The PDK used here is IHP SG13G2 with a modified .lib file: the timing, capacitance and power values were changed, while the .lef, .gds and wire RC files are unchanged. All results below are for the modified .lib, and differ from what the original PDK gives.

### src/rtl/pcmd3180_seq.sv
// Power/stream sequencer for the PCMD3180 TDM capture path: SHDNZ, TDM master reset, settle and drain.
// Optional frame watchdog is compiled in with `define PCMD_SEQ_WATCHDOG_EN.
module pcmd3180_seq #(
    parameter int ShdnzDelay   = 8,
    parameter int SettleFrames = 2,
    parameter int StopFrames   = 1,
    parameter int WdogCycles   = 64
) (
    input  logic clk_i,
    input  logic rstn_i,
    input  logic enable_i,
    input  logic rx_valid_i,
    output logic pcmd_shdnz_o,
    output logic tdm_rstn_o,
    output logic frame_valid_o,
    output logic running_o,
    output logic busy_o,
    output logic fault_o
);

    localparam int MaxAb  = (ShdnzDelay > SettleFrames) ? ShdnzDelay : SettleFrames;
    localparam int MaxCd  = (StopFrames > WdogCycles) ? StopFrames : WdogCycles;
    localparam int MaxAll = (MaxAb > MaxCd) ? MaxAb : MaxCd;
    localparam int CntW   = $clog2(MaxAll) + 1;

    localparam logic [CntW-1:0] DelayLast  = CntW'(ShdnzDelay - 1);
    localparam logic [CntW-1:0] SettleLast = CntW'((SettleFrames > 0) ? SettleFrames - 1 : 0);
    localparam logic [CntW-1:0] StopLast   = CntW'(StopFrames - 1);

    typedef enum logic [2:0] {
        ST_OFF, ST_POWERUP, ST_SETTLE, ST_RUN, ST_DRAIN, ST_POWERDOWN
    } state_t;

    state_t          state_reg, state_next;
    logic [CntW-1:0] cnt_reg, cnt_next;
    logic            rx_prev_reg, edge_reg;
    logic            shdnz_reg, shdnz_next;
    logic            tdm_rstn_reg, tdm_rstn_next;
    logic            frame_valid_reg, frame_valid_next;
    logic            running_reg, running_next;
    logic            busy_reg, busy_next;
    logic            wdog_trip;

`ifdef PCMD_SEQ_WATCHDOG_EN
    localparam logic [CntW-1:0] WdogLast = CntW'(WdogCycles - 1);
    logic [CntW-1:0] wdog_cnt_reg;
    logic            fault_reg, fault_next;
    logic            wdog_active;

    assign wdog_active = (state_reg == ST_SETTLE) || (state_reg == ST_RUN) || (state_reg == ST_DRAIN);
    assign wdog_trip   = wdog_active && !edge_reg && (wdog_cnt_reg == WdogLast);

    always_ff @(posedge clk_i or negedge rstn_i) begin
        if (!rstn_i) begin
            wdog_cnt_reg <= '0;
            fault_reg    <= 1'b0;
        end else begin
            wdog_cnt_reg <= (wdog_active && !edge_reg) ? wdog_cnt_reg + 1'b1 : '0;
            fault_reg    <= fault_next;
        end
    end

    always_comb begin
        fault_next = fault_reg;
        if (wdog_trip)
            fault_next = 1'b1;
        else if (state_reg == ST_OFF && !enable_i)
            fault_next = 1'b0;
    end

    assign fault_o = fault_reg;
`else
    assign wdog_trip = 1'b0;
    assign fault_o   = 1'b0;
`endif

    // Frame = registered rising edge of rx_valid_i; held clear while the TDM master is in reset.
    always_ff @(posedge clk_i or negedge rstn_i) begin
        if (!rstn_i) begin
            rx_prev_reg <= 1'b0;
            edge_reg    <= 1'b0;
        end else begin
            rx_prev_reg <= rx_valid_i;
            edge_reg    <= tdm_rstn_reg && rx_valid_i && !rx_prev_reg;
        end
    end

    always_ff @(posedge clk_i or negedge rstn_i) begin
        if (!rstn_i) begin
            state_reg       <= ST_OFF;
            cnt_reg         <= '0;
            shdnz_reg       <= 1'b0;
            tdm_rstn_reg    <= 1'b0;
            frame_valid_reg <= 1'b0;
            running_reg     <= 1'b0;
            busy_reg        <= 1'b0;
        end else begin
            state_reg       <= state_next;
            cnt_reg         <= cnt_next;
            shdnz_reg       <= shdnz_next;
            tdm_rstn_reg    <= tdm_rstn_next;
            frame_valid_reg <= frame_valid_next;
            running_reg     <= running_next;
            busy_reg        <= busy_next;
        end
    end

    always_comb begin
        state_next = state_reg;
        case (state_reg)
            ST_OFF: begin
                if (enable_i && !fault_o) state_next = ST_POWERUP;
            end
            ST_POWERUP: begin
                if (!enable_i)
                    state_next = ST_POWERDOWN;
                else if (cnt_reg == DelayLast)
                    state_next = (SettleFrames == 0) ? ST_RUN : ST_SETTLE;
            end
            ST_SETTLE: begin
                if (!enable_i)
                    state_next = ST_DRAIN;
                else if (edge_reg && cnt_reg == SettleLast)
                    state_next = ST_RUN;
            end
            ST_RUN: begin
                if (!enable_i) state_next = ST_DRAIN;
            end
            ST_DRAIN: begin
                if (edge_reg && cnt_reg == StopLast) state_next = ST_POWERDOWN;
            end
            ST_POWERDOWN: begin
                if (cnt_reg == DelayLast) state_next = ST_OFF;
            end
            default: state_next = ST_OFF;
        endcase
        if (wdog_trip) state_next = ST_POWERDOWN;
    end

    // SHDNZ and TDM reset follow directly from the state being entered, so every exit path drops them together.
    always_comb begin
        cnt_next = cnt_reg;
        if (state_next != state_reg)
            cnt_next = '0;
        else if (state_reg == ST_POWERUP || state_reg == ST_POWERDOWN)
            cnt_next = cnt_reg + 1'b1;
        else if ((state_reg == ST_SETTLE || state_reg == ST_DRAIN) && edge_reg)
            cnt_next = cnt_reg + 1'b1;

        shdnz_next       = (state_next == ST_POWERUP) || (state_next == ST_SETTLE) ||
                           (state_next == ST_RUN)     || (state_next == ST_DRAIN);
        tdm_rstn_next    = (state_next == ST_SETTLE) || (state_next == ST_RUN) || (state_next == ST_DRAIN);
        frame_valid_next = (state_reg == ST_RUN) && edge_reg;
        running_next     = (state_next == ST_RUN);
        busy_next        = (state_next != ST_OFF) && (state_next != ST_RUN);
    end

    assign pcmd_shdnz_o  = shdnz_reg;
    assign tdm_rstn_o    = tdm_rstn_reg;
    assign frame_valid_o = frame_valid_reg;
    assign running_o     = running_reg;
    assign busy_o        = busy_reg;

endmodule
### config.mk
export PLATFORM = ihp-sg13g2
export DESIGN_NAME = pcmd3180_seq
export DESIGN_NICKNAME = d
export VERILOG_FILES = /design/src/rtl/pcmd3180_seq.sv
export SDC_FILE = /design/constraint.sdc
export NUM_CORES = 1
export LEC_CHECK = 0
export ABC_AREA = 0
export BUFFER_PORTS_ARGS = -buffer_cell sg13g2_buf_4
export CAP_MARGIN = 40
export CORE_AREA = 35 35 98 101
export CTS_CLUSTER_DIAMETER = 80
export DETAILED_ROUTE_END_ITERATION = 12
export DIE_AREA = 0 0 133 136
export LIB_FILES = /design/modified/sg13g2_stdcell_typ_1p20V_25C.lib
export PLACE_DENSITY_LB_ADDON = 0.3
export SYNTH_ARGS = -nofsm -noshare
export SYNTH_HDL_FRONTEND = slang
export SYNTH_SLANG_ARGS = --single-unit
export TNS_END_PERCENT = 30
### constraint.sdc
create_clock -name clk_i -period 3 [get_ports clk_i]
set_input_delay 0 -clock clk_i [delete_from_list [all_inputs] [get_ports clk_i]]
set_output_delay 0 -clock clk_i [all_outputs]
set_load 0.02 [all_outputs]
### ihp-sg13g2_excerpts/config.mk
# Some lines of ihp-sg13g2/config.mk
# A value set with ?= is a default, which the design's own settings replace.
export DONT_USE_CELLS += \
sg13g2_lgcp_1 \
sg13g2_sighold \
sg13g2_slgcp_1 \
sg13g2_dfrbp_2
export MIN_ROUTING_LAYER    ?= Metal2
export MAX_ROUTING_LAYER    ?= Metal5
### ihp-sg13g2_excerpts/tech.lef
# Some lines of ihp-sg13g2/lef/sg13g2_tech.lef
LAYER Metal1
  TYPE ROUTING ;
  DIRECTION HORIZONTAL ;
  PITCH 0.42 ;
  WIDTH 0.16 ;
END Metal1
LAYER Metal2
  TYPE ROUTING ;
  DIRECTION VERTICAL ;
  PITCH 0.48 ;
  WIDTH 0.20 ;
END Metal2
LAYER Metal3
  TYPE ROUTING ;
  DIRECTION HORIZONTAL ;
  PITCH 0.42 ;
  WIDTH 0.20 ;
END Metal3
LAYER Metal4
  TYPE ROUTING ;
  DIRECTION VERTICAL ;
  PITCH 0.48 ;
  WIDTH 0.20 ;
END Metal4
LAYER Metal5
  TYPE ROUTING ;
  DIRECTION HORIZONTAL ;
  PITCH 0.42 ;
  WIDTH 0.20 ;
END Metal5
# Some lines of ihp-sg13g2/lef/sg13g2_stdcell.lef
SITE CoreSite
  CLASS CORE ;
  SIZE 0.48 BY 3.78 ;
END CoreSite
### ihp-sg13g2_excerpts/setRC.tcl
# Some lines of ihp-sg13g2/setRC.tcl
# Resistance in kohm and capacitance in pF, per um of wire. Final timing uses extracted values instead.
set_layer_rc -layer Metal2 -resistance 2.53519E-03 -capacitance 1.69121E-04
set_layer_rc -layer Metal3 -resistance 1.54329E-03 -capacitance 1.82832E-04
set_layer_rc -layer Metal4 -resistance 6.31424E-04 -capacitance 1.66454E-04
set_layer_rc -layer Metal5 -resistance 6.84051E-04 -capacitance 8.57431E-05
set_wire_rc -signal -resistance 2.07259E-03 -capacitance 1.73072E-04
set_wire_rc -clock -resistance 2.48603E-03 -capacitance 1.44812E-04
### ihp-sg13g2_excerpts/modified/cells.lib
/* modified .lib (not the original values) */
/* Excerpt of the modified library that the flow read. It holds, for a selection of cell families,
   the type with the most total area after synthesis of the first run. It also covers part of the
   worst setup path after layout of the first run. Delay tables are given for some arcs of that
   path, cut to the rows and columns near its slews and loads. Further tables are examples, with
   their first few index points only. Other cells, attributes and tables are omitted. */
/* /design/modified/sg13g2_stdcell_typ_1p20V_25C.lib (modified) */
library (sg13g2_stdcell_typ_1p20V_25C) {
  delay_model : table_lookup;
  capacitive_load_unit (1,pf);
  leakage_power_unit : "1pW";
  time_unit : "1ns";
  voltage_unit : "1V";
  nom_voltage : 1.2;
  power_lut_template (POWER_7x7ds1) {
    variable_1 : input_transition_time;
    variable_2 : total_output_net_capacitance;
  }
  lu_table_template (TIMING_DELAY_7x7ds1) {
    variable_1 : input_net_transition;
    variable_2 : total_output_net_capacitance;
  }
  power_lut_template (passive_POWER_7x1ds1) {
    variable_1 : input_transition_time;
  }
  cell (sg13g2_a21oi_1) {
    area : 9.072;
    cell_leakage_power : 90.4368;
    pin (Y) {
      direction : "output";
      function : "!((A1*A2)+B1)";
      timing () {
        related_pin : "A2";
        timing_sense : negative_unate;
        timing_type : combinational;
        cell_rise (TIMING_DELAY_7x7ds1) {
          index_1 ("0.0186, 0.0966");
          index_2 ("0.001, 0.0234");
          values ( \
            "0.0456048, 0.154754", \
            "0.0689933, 0.182299" \
          );
        }
      }
    }
    pin (A1) {
      direction : "input";
      capacitance : 0.00280295;
    }
    pin (A2) {
      direction : "input";
      capacitance : 0.00283603;
    }
    pin (B1) {
      direction : "input";
      capacitance : 0.00267681;
    }
  }
  cell (sg13g2_and2_1) {
    area : 9.072;
    cell_leakage_power : 177.517;
    pin (X) {
      direction : "output";
      function : "(A*B)";
      timing () {
        related_pin : "A";
        timing_sense : positive_unate;
        timing_type : combinational;
        cell_rise (TIMING_DELAY_7x7ds1) {
          index_1 ("0.0186, 0.0966, 0.174");
          index_2 ("0.001, 0.0234");
          values ( \
            "0.0570158, 0.116171", \
            "0.084699, 0.144691", \
            "0.102865, 0.163568" \
          );
        }
      }
    }
    pin (A) {
      direction : "input";
      capacitance : 0.00322905;
    }
    pin (B) {
      direction : "input";
      capacitance : 0.00322087;
    }
  }
  cell (sg13g2_buf_1) {
    area : 7.2576;
    pin (X) {
      direction : "output";
      function : "A";
      timing () {
        related_pin : "A";
        timing_sense : positive_unate;
        timing_type : combinational;
        cell_fall (TIMING_DELAY_7x7ds1) {
          index_1 ("0.0186, 0.0966, 0.174");
          index_2 ("0.001, 0.0234");
          values ( \
            "0.0679808, 0.139179", \
            "0.110271, 0.183355", \
            "0.135993, 0.210869" \
          );
        }
      }
    }
    pin (A) {
      direction : "input";
      capacitance : 0.00215022;
    }
  }
  cell (sg13g2_buf_16) {
    area : 45.36;
    cell_leakage_power : 942.065;
    pin (X) {
      direction : "output";
      function : "A";
    }
    pin (A) {
      direction : "input";
      capacitance : 0.0161974;
    }
  }
  cell (sg13g2_dfrbpq_1) {
    area : 48.9888;
    cell_leakage_power : 413.518;
    pin (Q) {
      direction : "output";
      function : "IQ";
      timing () {
        related_pin : "CLK";
        timing_sense : non_unate;
        timing_type : rising_edge;
        cell_fall (TIMING_DELAY_7x7ds1) {
          index_1 ("0.0186, 0.0966, 0.174");
          index_2 ("0.0234, 0.039, 0.0648");
          values ( \
            "0.215392, 0.251043, 0.309885", \
            "0.254259, 0.290051, 0.348862", \
            "0.28027, 0.316024, 0.374816" \
          );
        }
      }
    }
    pin (CLK) {
      direction : "input";
      capacitance : 0.00296356;
      internal_power () {
        rise_power (passive_POWER_7x1ds1) {
          index_1 ("0.0186, 0.0966");
          values ( \
            "0.00784323, 0.00756895" \
          );
        }
      }
    }
    pin (D) {
      direction : "input";
      capacitance : 0.00151899;
    }
    pin (RESET_B) {
      direction : "input";
      capacitance : 0.00544273;
    }
    ff (IQ,IQN) {
      clear : "RESET_B'";
      clocked_on : "CLK";
      next_state : "D";
    }
  }
  cell (sg13g2_inv_1) {
    area : 5.4432;
    cell_leakage_power : 45.3623;
    pin (Y) {
      direction : "output";
      function : "!(A)";
      timing () {
        related_pin : "A";
        timing_sense : negative_unate;
        timing_type : combinational;
        cell_rise (TIMING_DELAY_7x7ds1) {
          index_1 ("0.0186, 0.0966");
          index_2 ("0.001, 0.0234");
          values ( \
            "0.0263228, 0.108668", \
            "0.0509868, 0.163045" \
          );
        }
      }
    }
    pin (A) {
      direction : "input";
      capacitance : 0.00344094;
    }
  }
  cell (sg13g2_nand2_1) {
    area : 7.2576;
    cell_leakage_power : 90.9951;
    pin (Y) {
      direction : "output";
      function : "!(A*B)";
      timing () {
        related_pin : "A";
        timing_sense : negative_unate;
        timing_type : combinational;
        cell_rise (TIMING_DELAY_7x7ds1) {
          index_1 ("0.0186, 0.0966");
          index_2 ("0.001, 0.0234, 0.039");
          values ( \
            "0.0343042, 0.131159, 0.196445", \
            "0.0659955, 0.195565, 0.263179" \
          );
        }
      }
    }
    pin (A) {
      direction : "input";
      capacitance : 0.0026262;
    }
    pin (B) {
      direction : "input";
      capacitance : 0.00271009;
    }
  }
  cell (sg13g2_nor2_1) {
    area : 7.2576;
    cell_leakage_power : 87.0697;
    pin (Y) {
      direction : "output";
      function : "!(A+B)";
      timing () {
        related_pin : "A";
        timing_sense : negative_unate;
        timing_type : combinational;
        cell_rise (TIMING_DELAY_7x7ds1) {
          index_1 ("0.0966, 0.174");
          index_2 ("0.001, 0.0234, 0.039");
          values ( \
            "0.0872621, 0.271373, 0.391181", \
            "0.104362, 0.307491, 0.428827" \
          );
        }
      }
      internal_power () {
        related_pin : "B";
        rise_power (POWER_7x7ds1) {
          index_1 ("0.0186, 0.0966, 0.174");
          index_2 ("0.001, 0.0234");
          values ( \
            "0.00120234, 0.00142722", \
            "0.00115744, 0.00129088", \
            "0.00124038, 0.00127898" \
          );
        }
      }
    }
    pin (A) {
      direction : "input";
      capacitance : 0.00249336;
    }
    pin (B) {
      direction : "input";
      capacitance : 0.00239363;
    }
  }
  cell (sg13g2_o21ai_1) {
    area : 9.072;
    cell_leakage_power : 108.91;
    pin (Y) {
      direction : "output";
      function : "!((A1+A2)*B1)";
      timing () {
        related_pin : "A1";
        timing_sense : negative_unate;
        timing_type : combinational;
        cell_fall (TIMING_DELAY_7x7ds1) {
          index_1 ("0.0966, 0.174, 0.3294");
          index_2 ("0.0234, 0.039");
          values ( \
            "0.174789, 0.239318", \
            "0.204235, 0.271312", \
            "0.252004, 0.326651" \
          );
        }
      }
      internal_power () {
        related_pin : "B1";
        rise_power (POWER_7x7ds1) {
          index_1 ("0.0186, 0.0966");
          index_2 ("0.001, 0.0234, 0.039");
          values ( \
            "0.00119104, 0.00155222, 0.00154686", \
            "0.00108318, 0.00138622, 0.00141363" \
          );
        }
      }
    }
    pin (A1) {
      direction : "input";
      capacitance : 0.00424815;
    }
    pin (A2) {
      direction : "input";
      capacitance : 0.00420916;
    }
    pin (B1) {
      direction : "input";
      capacitance : 0.00404413;
    }
  }
  cell (sg13g2_or3_1) {
    area : 12.7008;
    cell_leakage_power : 121.923;
    pin (X) {
      direction : "output";
      function : "(A+B+C)";
      timing () {
        related_pin : "B";
        timing_sense : positive_unate;
        timing_type : combinational;
        cell_fall (TIMING_DELAY_7x7ds1) {
          index_1 ("0.174, 0.3294");
          index_2 ("0.001, 0.0234");
          values ( \
            "0.253352, 0.363229", \
            "0.299079, 0.413713" \
          );
        }
      }
    }
    pin (A) {
      direction : "input";
      capacitance : 0.00246452;
    }
    pin (B) {
      direction : "input";
      capacitance : 0.00240125;
    }
    pin (C) {
      direction : "input";
      capacitance : 0.00228293;
    }
  }
  cell (sg13g2_tielo) {
    area : 7.2576;
    cell_leakage_power : 44.543;
    pin (L_LO) {
      direction : "output";
      function : "0";
    }
  }
  cell (sg13g2_xor2_1) {
    area : 14.5152;
    cell_leakage_power : 118.283;
    pin (X) {
      direction : "output";
      function : "(A^B)";
      timing () {
        related_pin : "A";
        timing_sense : non_unate;
        timing_type : combinational;
        cell_rise (TIMING_DELAY_7x7ds1) {
          index_1 ("0.0186, 0.0966");
          index_2 ("0.001, 0.0234");
          values ( \
            "0.0616625, 0.2002", \
            "0.0917066, 0.234955" \
          );
        }
      }
    }
    pin (A) {
      direction : "input";
      capacitance : 0.00574527;
    }
    pin (B) {
      direction : "input";
      capacitance : 0.00513561;
    }
  }
}
Results with the modified .lib:
# After elaboration in Yosys (flattened, before gate mapping)
# Index checks and enable logic that the tools add are counted.
# classes
muxes	12
add_sub_neg	1
eq_ne	13
n_reduce_logical	19
# ops
cell	n
2-to-1 mux 3 bit	8
2-to-1 mux 7 bit	3
case mux 3 bit (6 select lines)	1
equality test 3 x 2 -> 1 bit (second input constant)	4
equality test 3 bit (second input constant)	3
adder 7 x 1 -> 7 bit (second input constant)	1
equality test 7 x 1 -> 1 bit (second input constant)	1
equality test 7 x 3 -> 1 bit (second input constant)	1
logical AND 1 bit	7
logical NOT 7 bit	1
logical OR 1 bit	7
equality test 3 x 1 -> 1 bit (second input constant)	2
nonzero test 3 bit	2
logical NOT 3 bit	1
inequality test 3 x 2 -> 1 bit (second input constant)	1
inequality test 3 bit	1
logical NOT 1 bit	1
# word_totals
wordCells	54
output_inout_bits	6
regBits	17

# Depth between registers and ports, before layout
# Gate-level depths: netlist of the first run.
# logic_depth
word_depth	9
ltp_mapped	6
mapped_depth_nobuf	5

# Worst setup path after synthesis of the first run
# No wires, ideal clock.
# synth_path
path_type	register to register
from	register state_reg[1]
to	register cnt_reg[6]
path_slack_ns	1.718
stages_incl_launch_ff	7
period_less_slack_ns	1.282
setup_time_ns	0.129
arrival_time_ns	1.154
path_cell_list	dfrbpq_1 buf_16 inv_8 nor4_2 o21ai_1 or3_1 a21oi_1
# synth_via
elab_chain_len	5
word_cells_on_any_way	22
# synth_rtl
item	line	text
from (decl)	34	state_t state_reg, state_next;
from (signal assigned)	98	state_reg <= state_next;
2-to-1 mux 3 bit, on equally long branches	123, 117	
2-to-1 mux 3 bit, on equally long branches	121, 115	
case mux 3 bit (6 select lines)	110	case (state_reg)
inequality test 3 bit	143	if (state_next != state_reg)
nonzero test 3 bit (no source line) / 2-to-1 mux 7 bit (equally long branches)	--	
to (signal assigned)	99	cnt_reg <= cnt_next;
to (decl)	35	logic [CntW-1:0] cnt_reg, cnt_next;
# Several ways; a longest one is shown, not always the timed one.
# A chain may end at the register's enable or synchronous reset.

# Worst setup path after layout of the first run
# Ends and elaborated chain as after synthesis.

# Cells and area after synthesis of the first run, for the excerpt's cell types
# synth_cells_by_type
cell	n	total_area_um2
dfrbpq_1	17	832.8
o21ai_1	12	108.9
nor2_1	14	101.6
a21oi_1	9	81.6
or3_1	4	50.8
buf_16	1	45.4
inv_1	8	43.5
nand2_1	6	43.5
xor2_1	3	43.5
buf_1	3	21.8
and2_1	2	18.1
tielo	1	7.3
other types (14)	22	275.7
total	102	1674.6

# Slew, load and delay along the final worst setup path of the first run
# With extracted wires. A load is pins plus wire; the timer also models wire resistance, so a delay can differ from the table's value at that load.
# layout_launch
path_type	register to register
launch_clock_arrival_ns	0.2565
# layout_path_arcs
cell	pins	edge_in_out	input_wire_delay_ns	input_transition_ns	fanout	output_load_pF	cell_delay_ns	t_out_ns
dfrbpq_1	CLK to Q	rise to fall	0.0000	0.0780	4	0.0389	0.2802	0.5367
buf_1	A to X	fall to fall	0.0002	0.1280	7	0.0231	0.1935	0.7304
nor2_1	A to Y	fall to rise	0.0002	0.1022	4	0.0208	0.2522	0.9829
o21ai_1	A1 to Y	rise to fall	0.0002	0.2495	7	0.0306	0.2598	1.2430
or3_1	B to X	fall to fall	0.0002	0.2124	1	0.0037	0.2780	1.5212
a21oi_1	A2 to Y	fall to rise	0.0000	0.0553	1	0.0019	0.0609	1.5821
# layout_path_end
arrival_time_ns	1.5821
t_required_ns	3.1251
path_slack_ns	1.5430

Results with the modified .lib:
==> flow_metrics.tcl, run 1 <==
set metrics [dict create \
    ys_seq_elements 17 \
    yosys-top-cells-area "dfrbpq_1 50%, o21ai_1 6.5%, nor2_1 6.1%" \
    yosysSeqAreaShare_pct 49.7 \
    grt_max_degree 9 \
    post_route_cells_drive_above_1_share_pct 14.0 \
    path_buf_inv 1 \
    worstSetupStartpointType "register" \
    core_area_um2 3800 \
    final_cell_mix "17 x dfrbpq_1, 14 x nor2_1, 12 x o21ai_1" \
    synth.mux.area_fraction_pct 0 \
    tritoncts "done" \
    avgSynthCellArea_um2 16.4 \
    cts_buffers 5 \
    drv_slew 0 \
    synth_comb_area_leader "simple AND/OR/NAND/NOR gates" \
    synth_cells 102 \
    highest_layer "Metal4" \
    ios 10 \
    dp_hpwl_mm 2.02 \
    areaGrowthSynthToFinish_pct 10.8 \
    post-route-min-period_ns 1.46 \
    synth_top_cell_area_share_pct 49.7 \
    hold_viol 0 \
    worst_pin_slew_ns 0.339 \
    largest_reg_flops 7 \
    critical_path_peak_fanout 7 \
    drv_fanout 0 \
    drt-metal2-wl_mm 1.29 \
    crit_start "state_reg[1]" \
    synth-simple-area-share_pct 23.4 \
    antenna_cells 0 \
    cpPeakStageDelay_ns 0.28 \
    final_util_pct 48.8 \
    skew_ns 0.00926 \
    ir_worst_vdd_v 0.00222 \
    htree_levels 2 \
    synth_cell_types 26 \
    dieArea_um2 18100 \
    arrival_ns 1.58 \
    clock-sinks 17 \
    die_x_um 133 \
    wl_mm 2.59 \
    end_kind "register" \
    grt_pass1_wl_mm 4.02 \
    nNetsFinal 124 \
    power_density_nw_per_um2 291 \
    final_common_cell "dfrbpq_1" \
    rows 16 \
    first_global_vias 714 \
    ant_nets 0 \
    min_path_type "register to register" \
    rsz0062_at_grt "no" \
    num_vias 741 \
    crit_path_top_delay_cell "dfrbpq_1" \
    yosysTopAreaCell "dfrbpq_1" \
    synth_compound_area_share_pct 15.3 \
    relSlewSlack_pct 86.5 \
    numPortBuffers 8 \
    antenna_found_initial 0 \
    cap_violations 0 \
    cts_root_buf "buf_2" \
    wl_per_cell_um 21.4 \
    drtIter0Drc 36 \
    cts_buffer_depth 2 \
    hold_start "rx_prev_reg" \
    routed_via_density 6.12 \
    setup_tns_ns 0 \
    syn-cell-area_um2 1670 \
    worstPathRequired_ns 3.13 \
    max_freq_ghz 0.686 \
    track_usage_pct 2.06 \
    p_leak_nw 100 \
    min_period_over_period_pct 48.6 \
    worstPathCellList "buf_1 -> nor2_1 -> o21ai_1 -> or3_1 -> a21oi_1" \
    synth_xor_area_share_pct 2.60 \
    die_h_um 136 \
    setup_violations 0 \
    drtPass1Iterations 4 \
    well_tap_count 0 \
    ys_warn_count 1 \
    start_util_pct 44.0 \
    syn_nets 106 \
    outcome "completed" \
    clkLatencyLatePin_ns 0.26 \
    critical_path_class "register to register" \
    drc 0 \
    r2r_start "state_reg[1]" \
    postCtsResizedCells 0 \
    cts.reportedPaths.clkPinSlew_ns 0.08 \
    gp_congestion 0.480 \
    metal4_length_um 60 \
    metal3_length_mm 1.24 \
    overflow 0 \
    crit_family "simple AND/OR/NAND/NOR gates" \
]
final cells by class:
cell class / instances / area [um2]
Fill cell: 231 / 1950
Sequential cell: 17 / 833
Multi-Input combinational cell: 70 / 691
Timing Repair Buffer: 16 / 201
Inverter: 9 / 61.7
Clock buffer: 5 / 45.4
Clock inverter: 3 / 16.3
Tie cell: 1 / 7.26
cell families (layout without fill, tap and decap cells):
family	Yosys count	after routing
AOI/OAI and AO/OA	26	26
xor gates and xnor gates	3	3
buffers and inverters	14	33
DFF	17	17
other	1	1
and+or+nand+nor	41	41
final timing paths:
check	endpoint	slack, ns	cells after the start
worst max register to register	cnt_reg[6]	1.54	5
min in group asynchronous	cnt_reg[2]	0.46	2
worst min register to register	edge_reg	0.26	1
worst max-delay path	cnt_reg[6]	1.54	5
worst min-delay path	edge_reg	0.26	1
max in group asynchronous	rx_prev_reg	2.17	3
synth_stat cells:
master	n
inv_8	1
and2_1	2
buf_4	1
a22oi_1	2
nand3b_1	1
nand2_1	6
buf_16	1
nor2b_1	3
dfrbpq_1	17
tielo	1
a21oi_1	9
nor3_1	1
or4_1	1
or3_1	4
nor2_1	14
a221oi_1	3
nor3_2	2
o21ai_1	12
xor2_1	3
inv_1	8
nand2b_1	2
nor4_1	1
buf_1	3
nor4_2	1
nand3_1	2
and3_1	1
power breakdown:
part / switching [W] / internal (W) / total, W
logic: 0.000107 / 0.0000529 / 0.000160
registers: 0.0000366 / 0.000271 / 0.000308
clock network: 0.0000526 / 0.0000206 / 0.0000733
what timing repair did:
| item | 4_1_cts | 5_1_grt |
|---|---|---|
| hold endpoints to repair | 8 | 0 |
| hold buffers | 3 | 0 |
| setup buffers | 0 | 0 |
metrics by stage:
stage / total power (W) / instance area, um2 / hold slack [ns] / worst slack, ns / instances
final: 0.000541 / 1860 / 0.256 / 1.54 / 121
after global routing: 0.000578 / 1860 / 0.268 / 1.44 / 121
after CTS: 0.000547 / 1860 / 0.260 / 1.56 / 121
after detailed placement: 0.000471 / 1750 / 0.115 / 1.59 / 110
after global placement: 0.000472 / 1750 / 0.116 / 1.64 / 110
after floorplan: 0.000421 / 1670 / 0.0332 / 1.72 / 102
layer usage:
layer	vias to the layer above	track usage, %
Metal1	398	-
Metal2	327	4.77
Metal3	16	3.62
Metal4	0	0
Metal5	-	0
No activity file was read; power rests on OpenSTA's default activity.
==> run 2: changes to the inputs <==
==> constraint.sdc (replaced) <==
create_clock -name clk_i -period 1.5 [get_ports clk_i]
set_input_delay 0 -clock clk_i [delete_from_list [all_inputs] [get_ports clk_i]]
set_output_delay 0 -clock clk_i [all_outputs]
set_load 0.02 [all_outputs]
Results with the modified .lib:
==> run 2 against run 1 <==
Net effect: clock power grew 96%; non-clock buffer count grew 3; hold slack gained 0.011 ns; highest routed layer is now Metal5; clock skew shrank 0.0032 ns; critical path depth is the same; first-iteration DRC count grew 50%; setup slack lost 1.4 ns; final cell count grew 2.5%; final area grew 1.2%; critical endpoint is now cnt_reg[3]; core utilization grew 0.57 points; sequential share of layout area shrank 0.52 points.
==> flow_metrics.tcl, run 2 (synthesis results as in run 1) <==
set metrics [dict create \
    grt_max_degree 9 \
    grt_pass1_wl_mm 4.44 \
    cts_root_buf "buf_2" \
    critical_path_peak_fanout 7 \
    antenna_found_initial 0 \
    core_area_um2 3800 \
    numPortBuffers 8 \
    final_cell_mix "17 x dfrbpq_1, 14 x nor2_1, 12 x o21ai_1" \
    gp_congestion 0.483 \
    worst_pin_slew_ns 0.332 \
    start_util_pct 44.0 \
    rsz0062_at_grt "no" \
    postCtsResizedCells 0 \
    num_vias 771 \
    die_x_um 133 \
    relSlewSlack_pct 86.8 \
    min_path_type "register to register" \
    cts_buffer_depth 2 \
    fin_ws_ns 0.166 \
    p_leak_nw 101 \
    htree_levels 2 \
    overflow 0 \
    worstSetupStartpointType "register" \
    drtIter0Drc 54 \
    wl_per_cell_um 21.4 \
    areaGrowthSynthToFinish_pct 12.1 \
    dp.cells 113 \
    cts.reportedPaths.clkPinSlew_ns 0.07 \
    place_area_um2 1770 \
    cts_buffers 5 \
    intPower_w 0.000691 \
    arrival_ns 1.44 \
    end_kind "register" \
    outcome "completed" \
    hold_viol 0 \
    clock-sinks 17 \
    stdcell_count 124 \
    antenna_cells 0 \
    dp_hpwl_mm 2.07 \
    ant_nets 0 \
    max_freq_ghz 0.750 \
    pwr-share-seq_pct 56.8 \
    tritoncts "done" \
    p_sw_share_pct 36.7 \
    rows 16 \
    final_common_cell "dfrbpq_1" \
    worstPathRequired_ns 1.61 \
    fin_area_um2 1880 \
    power.total_w 0.00109 \
    drv_slew 0 \
    clkLatencyLatePin_ns 0.25 \
    wl_mm 2.65 \
    well_tap_count 0 \
    critical_path_class "register to register" \
    power_density_nw_per_um2 582 \
    cap_violations 0 \
    routed_via_density 6.22 \
    dieArea_um2 18100 \
    ios 10 \
    track_usage_pct 2.19 \
    drc 0 \
    clkPwrFrac_pct 13.2 \
    first_global_vias 783 \
    pre_cts_ws_ns 0.200 \
    largest_reg_flops 7 \
    post_route_cells_drive_above_1_share_pct 13.7 \
    skew_ns 0.00610 \
    ir_worst_vdd_v 0.00418 \
    setup_violations 0 \
    nNetsFinal 127 \
    power.share.combinational_pct 30.0 \
    die_h_um 136 \
    setup_tns_ns 0 \
    r2r_cells 5 \
    min_period_over_period_pct 88.9 \
    drv_fanout 0 \
    fill_cells 225 \
    drtPass1Iterations 4 \
    p_sw_w 0.000400 \
    whs_path_depth 1 \
    post-route-min-period_ns 1.33 \
]
[run 2: worst paths after layout]
kind	to	from	slack (ns)
max	cnt_reg[3]	state_reg[1]	0.17
min	edge_reg	rx_prev_reg	0.27
max reg2reg	cnt_reg[3]	state_reg[1]	0.17
min reg2reg	edge_reg	rx_prev_reg	0.27
max in group asynchronous	busy_o	rstn_i	0.67
min in group asynchronous	cnt_reg[4]	rstn_i	0.47
[run 2: critical path, stage by stage (launching register included)]
cell	delay (ns)
dfrbpq_1	0.33
nor2_1	0.22
o21ai_1	0.28
buf_1	0.20
xor2_1	0.12
nor2_1	0.05
[run 2: metal layers]
layer / vias up / GRT usage [%] / wire length [um]
Metal1: 400 / - / -
Metal2: 334 / 5.02 / 1270
Metal3: 33 / 3.85 / 1280
Metal4: 4 / 0 / 86
Metal5: - / 0 / 14
[run 2: layout make-up]
class,count,area [um2],area share (%)
Inverter,9,61.7,3.29
Clock buffer,5,45.4,2.42
Sequential cell,17,833,44.3
Clock inverter,3,16.3,0.870
Tie cell,1,7.26,0.386
Multi-Input combinational cell,70,691,36.8
Timing Repair Buffer,19,223,11.9
[run 2: power by group through the flow]
stage	Combinational [W]	Sequential, W	Clock, W
floorplan	0.000235	0.000608	0
global placement	0.000321	0.000627	0
detailed placement	0.000326	0.000629	0
CTS	0.000331	0.000620	0.000154
global route	0.000379	0.000630	0.000171
finish	0.000327	0.000620	0.000144
[run 2: through the flow]
step           hold WS, ns  util, %
6_report             0.267     49.4
3_5_place_dp         0.117     46.5
4_1_cts              0.272     49.4
5_1_grt              0.282     49.4
2_1_floorplan       0.0332        -
3_3_place_gp         0.116     46.5
[run 2: what timing repair did]
item | 4_1_cts | 5_1_grt
hold buffers | 3 | 0
setup buffers | 0 | 0
hold endpoints to repair | 7 | 0
==> run 3: changes to the inputs <==
--- a/config.mk
+++ b/config.mk
@@ -8,12 +8,11 @@
 export ABC_AREA = 0
 export BUFFER_PORTS_ARGS = -buffer_cell sg13g2_buf_4
 export CAP_MARGIN = 40
-export CORE_AREA = 35 35 98 101
+export CORE_MARGIN = 35
+export CORE_UTILIZATION = 40
 export CTS_CLUSTER_DIAMETER = 80
 export DETAILED_ROUTE_END_ITERATION = 12
-export DIE_AREA = 0 0 133 136
 export LIB_FILES = /design/modified/sg13g2_stdcell_typ_1p20V_25C.lib
-export PLACE_DENSITY_LB_ADDON = 0.3
 export SYNTH_ARGS = -nofsm -noshare
 export SYNTH_HDL_FRONTEND = slang
 export SYNTH_SLANG_ARGS = --single-unit
Results with the modified .lib:
==> run 3 against run 2 <==
Net effect: clock power rose by 3%; non-clock buffer count is the same; register-to-register slack worse by 0.02 ns; sequential power is 0.8% lower; critical endpoint is now state_reg[0]; fmax is 1.7% lower; highest routed layer is now Metal4.
==> flow_metrics.tcl, run 3 (synthesis results as in run 1) <==
set metrics [dict create \
    crit_path_top_delay_cell "or4_1" \
    setup_violations 0 \
    pwr-share-seq_pct 56.2 \
    clkLatencyLatePin_ns 0.25 \
    clkPwrFrac_pct 13.6 \
    first_global_vias 756 \
    hold_viol 0 \
    well_tap_count 0 \
    wl_mm 2.74 \
    drtIter0Drc 67 \
    intPower_w 0.000693 \
    final_cell_mix "17 x dfrbpq_1, 14 x nor2_1, 12 x o21ai_1" \
    setup_tns_ns 0 \
    r2r_cells 5 \
    min_path_type "register to register" \
    worstSetupStartpointType "register" \
    rows 16 \
    place_area_um2 1770 \
    final_util_pct 48.3 \
    tritoncts "done" \
    numPortBuffers 8 \
    hold_ws_ns 0.267 \
    relSlewSlack_pct 86.2 \
    cpPeakStageDelay_ns 0.37 \
    cts_buffers 5 \
    track_usage_pct 2.24 \
    areaGrowthSynthToFinish_pct 12.2 \
    arrival_ns 1.47 \
    cpMostUsedCell "nor3_2" \
    outcome "completed" \
    start_util_pct 43.1 \
    grt_pass1_wl_mm 4.45 \
    dp.cells 113 \
    clock-sinks 17 \
    nNetsFinal 127 \
    ir_worst_vdd_v 0.00317 \
    end_kind "register" \
    ios 10 \
    core_area_um2 3890 \
    die_x_um 135 \
    top_usage_layer "Metal2" \
    critical_path_peak_fanout 5 \
    cts.reportedPaths.clkPinSlew_ns 0.08 \
    grt_util_metal3_pct 3.67 \
    critical_path_class "register to register" \
    wl_per_cell_um 22.1 \
    postCtsResizedCells 0 \
    worstPathRequired_ns 1.61 \
    die_h_um 135 \
    post_route_cells_drive_above_1_share_pct 14.5 \
    worst_pin_slew_ns 0.347 \
    dp_hpwl_mm 2.10 \
    htree_levels 2 \
    rsz0062_at_grt "no" \
    gp_congestion 0.485 \
    drc 0 \
    routed_via_density 6.10 \
    drtPass1Iterations 4 \
    cap_violations 0 \
    cts_buffer_depth 2 \
    p_sw_share_pct 36.7 \
    cts_root_buf "buf_2" \
    skew_ns 0.0143 \
    ant_nets 0 \
    metal2_usage_pct 5.48 \
    grt_max_degree 9 \
    power_density_nw_per_um2 582 \
    max_freq_ghz 0.737 \
    worstPathCellList "or4_1 -> nor3_2 -> a21oi_1 -> nor3_2 -> nand3b_1" \
    largest_reg_flops 7 \
    final_common_cell "dfrbpq_1" \
    stdcell_count 124 \
    antenna_found_initial 0 \
    drv_slew 0 \
    min_period_over_period_pct 90.5 \
    drv_fanout 0 \
    overflow 0 \
    whs_path_depth 1 \
    metal4_usage_pct 0 \
    post-route-min-period_ns 1.36 \
    antenna_cells 0 \
    p_sw_w 0.000402 \
    p_leak_nw 104 \
    dieArea_um2 18100 \
    num_vias 757 \
    power.share.combinational_pct 30.2 \
    fin_area_um2 1880 \
]
run 3: critical path: cells and delay by family (launching register included):
kind	cells	cell delay (ns)
simple gates	4	0.90
flops	1	0.24
compound gates	1	0.09
run 3: area by class of cell:
class | count | area (um2)
sequential | 17 | 833
fill | 237 | 2010
timing repair buffer | 19 | 225
clock inverter | 3 | 16.3
inverter | 9 | 61.7
tie | 1 | 7.26
multi-input combinational | 70 | 691
clock buffer | 5 | 45.4
run 3: through the flow:
step | worst slack [ns] | total power [W]
final | 0.143 | 0.00109
after global routing | 0.0475 | 0.00118
after CTS | 0.139 | 0.00111
after detailed placement | 0.173 | 0.000952
after global placement | 0.212 | 0.000945
after floorplan | 0.218 | 0.000843
run 3: layer usage:
layer / share of wire (%) / wire length [um]
Metal2: 50 / 1380
Metal3: 47 / 1300
Metal4: 2.2 / 60
Metal5: 0 / 0
run 3: power by group through the flow:
stage                     clock, W  combinational, W  sequential [W]
after floorplan                  0          0.000235        0.000608
final                     0.000149          0.000330        0.000615
after global placement           0          0.000322        0.000623
after global routing      0.000174          0.000382        0.000628
after detailed placement         0          0.000327        0.000625
after CTS                 0.000157          0.000334        0.000616
run 3: repair_timing:
item                                   in CTS  in global routing
endpoints found under the hold margin       8                  0
setup buffers                               0                  0
hold buffers                                3                  0
run 3: final timing paths:
path	startpoint	end	slack, ns
worst min-delay path	rx_prev_reg	edge_reg	0.27
worst min register to register	rx_prev_reg	edge_reg	0.27
min in group asynchronous	rstn_i	state_reg[2]	0.46
worst max register to register	cnt_reg[3]	state_reg[0]	0.14
worst max-delay path	cnt_reg[3]	state_reg[0]	0.14
max in group asynchronous	rstn_i	busy_o	0.66
